==> config.mk <==
export PLATFORM = asap7
export DESIGN_NAME = fetch_pc_ctrl
export DESIGN_NICKNAME = d
export VERILOG_FILES = /design/src/rtl/bpb_pkg.sv /design/src/rtl/sat_counter.sv /design/src/rtl/fetch_pc_ctrl.sv
export SDC_FILE = /design/constraint.sdc
export NUM_CORES = 1
export LEC_CHECK = 0
export BUFFER_PORTS_ARGS = -buffer_cell BUFx4_ASAP7_75t_R
export CORE_MARGIN = 0.5
export CORE_UTILIZATION = 50
export CORNER = WC
export DETAILED_ROUTE_END_ITERATION = 6
export GPL_TIMING_DRIVEN = 0
export PLACE_DENSITY = 0.76
export SLEW_MARGIN = 10
export SYNTH_ARGS = -nofsm -noshare
export SYNTH_HDL_FRONTEND = slang
export SYNTH_HIERARCHICAL = 1
export SYNTH_MINIMUM_KEEP_SIZE = 0
export SYNTH_SLANG_ARGS = --single-unit
export TNS_END_PERCENT = 20
==> constraint.sdc <==
# times in ps, capacitances in fF
create_clock -name clk -period 1135 [get_ports clk]
set_input_delay 170.25 -clock clk [delete_from_list [all_inputs] [get_ports clk]]
set_output_delay 170.25 -clock clk [all_outputs]
set_load 0.5 [all_outputs]
==> src/rtl/bpb_pkg.sv <==
// Shared definitions for the fetch PC controller and local branch predictor interface.
package bpb_pkg;

  localparam logic [31:0] RESET_PC_DEF    = 32'hBFC0_0000;
  localparam logic [31:0] FALL_OFFSET_DEF = 32'd4;
  localparam int          BPB_T           = 8;

  typedef struct packed {
    logic        valid;
    logic [31:0] pc;
    logic        prd;
    logic [31:0] prd_addr;
  } fd_pred_t;

  // Word-aligned PC; callers keep the low TAG_WIDTH bits as the predictor tag.
  function automatic logic [31:0] pc_tag(input logic [31:0] pc);
    return {2'b00, pc[31:2]};
  endfunction

endpackage

==> src/rtl/sat_counter.sv <==
// Up-counter that sticks at all-ones instead of wrapping.
module sat_counter #(
  parameter int WIDTH = 32
) (
  input  logic             clk,
  input  logic             reset,
  input  logic             inc,
  input  logic             hold,
  output logic [WIDTH-1:0] count
);

  localparam logic [WIDTH-1:0] ONE = {{(WIDTH-1){1'b0}}, 1'b1};

  logic [WIDTH-1:0] count_q;
  logic [WIDTH-1:0] count_d;

  always_comb begin
    count_d = count_q;
    if (inc && !hold && !(&count_q)) begin
      count_d = count_q + ONE;
    end
  end

  always_ff @(posedge clk or posedge reset) begin
    if (reset) begin
      count_q <= '0;
    end else begin
      count_q <= count_d;
    end
  end

  assign count = count_q;

endmodule

==> src/rtl/fetch_pc_ctrl.sv <==
// Fetch PC selection plus the F->D prediction register and D-stage misprediction check.
module fetch_pc_ctrl
  import bpb_pkg::*;
#(
  parameter logic [31:0] RESET_PC    = RESET_PC_DEF,
  parameter int          TAG_WIDTH   = BPB_T,
  parameter logic [31:0] FALL_OFFSET = FALL_OFFSET_DEF,
  parameter int          CNT_WIDTH   = 32
) (
  input  logic                 clk,
  input  logic                 reset,
  input  logic                 stall,
  input  logic                 flush,
  input  logic [31:0]          flush_addr,
  input  logic                 prd,
  input  logic [31:0]          prd_addr,
  input  logic                 isBranchD,
  input  logic                 real_taken,
  input  logic [31:0]          real_addr,
  output logic [31:0]          pcF,
  output logic [TAG_WIDTH-1:0] PCF,
  output logic [TAG_WIDTH-1:0] PCD,
  output logic [31:0]          pcD,
  output logic                 validD,
  output logic                 MistakeD,
  output logic [31:0]          redirect_addr,
  output logic [CNT_WIDTH-1:0] branch_cnt,
  output logic [CNT_WIDTH-1:0] mispredict_cnt
);

  logic [31:0] pc_q, pc_d;
  fd_pred_t    fd_q, fd_d;
  logic        mistake;
  logic [31:0] redirect;
  logic [31:0] tag_f_full, tag_d_full;

  // A taken prediction on a non-branch is a stale or aliased predictor entry.
  assign mistake = fd_q.valid &
                   ((isBranchD & ((fd_q.prd != real_taken) |
                                  (real_taken & (fd_q.prd_addr != real_addr)))) |
                    (~isBranchD & fd_q.prd));

  assign redirect = (isBranchD & real_taken) ? real_addr : (fd_q.pc + FALL_OFFSET);

  always_comb begin
    pc_d = pc_q;
    fd_d = fd_q;
    if (flush) begin
      pc_d       = flush_addr;
      fd_d.valid = 1'b0;
    end else if (!stall) begin
      if (mistake) begin
        pc_d       = redirect;
        fd_d.valid = 1'b0;
      end else begin
        pc_d          = prd ? prd_addr : (pc_q + 32'd4);
        fd_d.valid    = 1'b1;
        fd_d.pc       = pc_q;
        fd_d.prd      = prd;
        fd_d.prd_addr = prd_addr;
      end
    end
  end

  always_ff @(posedge clk or posedge reset) begin
    if (reset) begin
      pc_q <= RESET_PC;
      fd_q <= '0;
    end else begin
      pc_q <= pc_d;
      fd_q <= fd_d;
    end
  end

  sat_counter #(.WIDTH(CNT_WIDTH)) u_branch_cnt (
    .clk   (clk),
    .reset (reset),
    .inc   (fd_q.valid & isBranchD),
    .hold  (stall | flush),
    .count (branch_cnt)
  );

  sat_counter #(.WIDTH(CNT_WIDTH)) u_mispredict_cnt (
    .clk   (clk),
    .reset (reset),
    .inc   (mistake),
    .hold  (stall | flush),
    .count (mispredict_cnt)
  );

  assign tag_f_full    = pc_tag(pc_q);
  assign tag_d_full    = pc_tag(fd_q.pc);
  assign PCF           = tag_f_full[TAG_WIDTH-1:0];
  assign PCD           = tag_d_full[TAG_WIDTH-1:0];
  assign pcF           = pc_q;
  assign pcD           = fd_q.pc;
  assign validD        = fd_q.valid;
  assign MistakeD      = mistake;
  assign redirect_addr = redirect;

endmodule

==> qor.yml <==
outcome:
  outcome: "complete, no violations"
placed_design:
  dp_hpwl_mm: 3.44
  placed_cell_area_um2: 196
  numPortBuffers: 277
  gp_congestion: 0.603
layout:
  fill_cells: 1699
  final_util: 0.652
  diodes: 0
  nNetsFinal: 1702
  drive_gt1_frac: 0.433
  area_growth_pct: 29.1
  regArea_um2: 61.4
  stdcell_area_um2: 201
  multi_input_area_um2: 78.1
setup_path:
  slowest_stage: "DFFASRHQNx1"
  r2r-start: "fd_q[14]"
  crit_buf_inv: 3
  cpPeakStageDelay_ps: 114
  worst_ep_arrival_time_ps: 694
  worstRegToRegCells: 13
  reg2reg_to: "u_mispredict_cnt/count[2]"
  crit_top_cell: "OR3x1"
  cp-start-kind: "flop"
  crit_required_ps: 965
  ff2ff_setup_slack_ps: 345
  worstPathCellList: "OR4x1 -> OR2x2 -> BUFx3 -> OR3x1 -> OR3x1 -> OAI21x1 -> AO32x1 -> BUFx2 -> BUFx4"
  cp_top_family: "simple AND/OR/NAND/NOR gates"
  cp-end-kind: "output port"
  worst-setup-path-type: "reg2out"
  cp_max_fo: 7
routing:
  avgViaCountPerCell: 7.56
  ant_nets: 0
  drtIter0Drc: 364
  vias: 13200
  wl_m4_um: 710
  wl_m3_mm: 2.15
  wl_mm: 4.43
  remaining_drc_errors: 0
  routedWlPerCell_um: 2.55
  drtPass1Iterations: 4
  wirelength_m2_mm: 1.39
power_and_ir_drop:
  p_clk_frac: 0.263
  p_sw_uw: 135
  power.internal_uw: 282
  ir_worst_vdd_uv: 900
  p_leak_nw: 2200
  p_per_area_nw_per_um2: 2090
  pwr-share-comb: 0.378
  p_seq_frac: 0.358
  swShare: 0.322
yosys:
  async_reset_ff_frac: 1.00
  ys.flop_type: "DFFASRHQNx1"
  ys_types: 39
  yosysWarningCount: 34
  avgSynthCellArea_um2: 0.137
  ys_ff_latch: 162
  ys_seq_area_frac: 0.395
  syn_inst: 1139
  syn_area_um2: 156
timing:
  slew_viol_final: 0
  setup_viol: 0
  rsz0062_at_grt: "false"
  clock_skew_ps: 9.83
  period_share: 0.761
  hold_violations: 0
  tightest_slew_ps: 154
  fmax_mhz: 1160
  fin_setup_tns_ps: 0
  fin_hold_ws_ps: 72.1
  slew_headroom: 0.519
  layout_min_cycle_time_ps: 864
floorplan:
  placementRows: 65
  start_util: 0.505
  io_pins: 281
  fp.dieArea_um2: 347
  core_area_um2: 308
  dieWidth_um: 18.6
  fp.dieH_um: 18.6
clocking:
  cts_root_buf: "BUFx4"
  path_clk_slew_ps: 24
  cts.path.max_buffers: 2
  h-tree-depth: 4
  postCtsSetupRepairBufs: 0
  clk_latency_ps: 128
  clock_sinks: 162
  holdBufCountCts: 0
  cts_resized: 0
  numCtsBuffers: 17
  cts_tree: "built"
grt:
  grt_pass1_vias: 11800
  grt_start_max_net_pins: 34
  grt_use_total: 0.154
  grt_pass1_wl_mm: 6.51
  overflow: 0
min_path:
  hp-class: "in2async"
job:
  max_cap_violations: 0
-- routing by layer --
layer / part of all wire / vias up / global-route usage
M6: 0 / 2 / 0
M3: 0.48 / 1284 / 0.311
M7: 0.00045 / - / 0.00164
M2: 0.31 / 7084 / 0.348
M4: 0.16 / 225 / 0.0527
M5: 0.040 / 2 / 0.0411
M1: - / 4561 / -
-- worst max path at each step --
| stage | start | endpoint | slack, ps | cells after the start |
|---|---|---|---|---|
| final | pcD[2] | redirect_addr[23] | 271 | 9 |
| after global routing | pcD[2] | redirect_addr[23] | 252 | 9 |
| after CTS | pcD[2] | redirect_addr[23] | 269 | 9 |
| after detailed placement | real_addr[27] | u_mispredict_cnt/count[2] | 249 | 14 |
| after global placement | reset | pcF[22] | 120 | 2 |
| after floorplan | reset | pcF[22] | 345 | 1 |
-- cells in the mapped netlist, types with 11 or more instances --
cell type    number  share of area
BUFx2            92          0.043
OR3x1            51          0.029
OR2x2            25          0.014
DFFASRHQNx1     162           0.39
OAI21x1          35          0.026
NOR2x1           14         0.0079
OR5x1            20          0.015
AO21x1           78          0.044
AND2x2           34          0.019
AND3x1           64          0.036
OR4x2            16          0.012
OA21x2           73          0.048
INVx1           142          0.040
OR4x1            49          0.032
AO221x1          24          0.022
XNOR2x1          11          0.012
BUFx3            11         0.0062
NAND2x1          79          0.044
XNOR2x2          97           0.10
-- state kept, by name, summed over array words and instances, names as in the netlist --
| name | count |
|---|---|
| fd_q | 33 |
| pcD | 32 |
| pcF | 32 |
| u_branch_cnt/count | 32 |
| u_mispredict_cnt/count | 32 |
| validD | 1 |
-- through the flow --
stage | total power, mW | instances | setup slack, ps
finish | 0.419 | 1741 | 271
global route | 0.431 | 1741 | 252
CTS | 0.418 | 1741 | 269
detailed placement | 0.309 | 1710 | 249
global placement | 0.307 | 1705 | 120
floorplan | 0.247 | 1298 | 345
-- cell type report --
type                       instances  area share
buffer                           116      0.0478
clock buffer                      20      0.0184
clock inverter                    11     0.00501
inverter                         143      0.0316
multi-input combinational        715       0.389
sequential                       162       0.306
tap                              130      0.0189
tie                              162      0.0353
timing repair buffer             282       0.148
-- cell usage in the layout, fill, tap and decap left out, types with 3 or more instances in the layout --
cell         count
INVx4            5
BUFx3           11
BUFx16f          3
OR4x1           49
AND2x2          34
BUFx2           94
OR2x2           25
OA21x2          73
BUFx6f           9
AOI21x1          4
OAI21x1         35
NOR2x1          14
OR3x1           51
AO21x1          78
NOR3x1           3
INVx1          139
INVx2            3
TIEHIx1        162
OR4x2           16
BUFx4f           3
AO32x1           7
BUFx4          278
AND3x1          64
OR5x1           20
BUFx10          16
AO221x1         24
NAND2x1         79
OR2x4            4
INVx3            3
DFFASRHQNx1    162
AO22x1           7
XNOR2x2         97
OR5x2            6
XNOR2x1         11
-- power groups by stage --
stage	combinational, mW	clock [mW]	sequential, mW
floorplan	0.0969	0	0.150
global placement	0.155	0	0.152
detailed placement	0.157	0	0.152
CTS	0.158	0.111	0.150
global route	0.165	0.115	0.151
finish	0.158	0.110	0.150
-- worst register-to-register path: cells and delay by family, from the launching register on --
family,cells,stage delay (ps)
xor+xnor,2,103
flops,1,97
simple gates,6,338
buf+inv,4,184
compound gates,1,37
-- logic make-up (layout without fill, tap and decap cells) --
group,count (synthesis),in the layout,share of synthesized area
AND/OR/NAND/NOR,366,366,0.221
buffers and inverters,259,572,0.102
AO/OA/AOI/OAI,239,239,0.167
flip-flops,162,162,0.395
XOR/XNOR,110,110,0.114
other,3,162,0.000844
(Power assumes the default switching activity.)
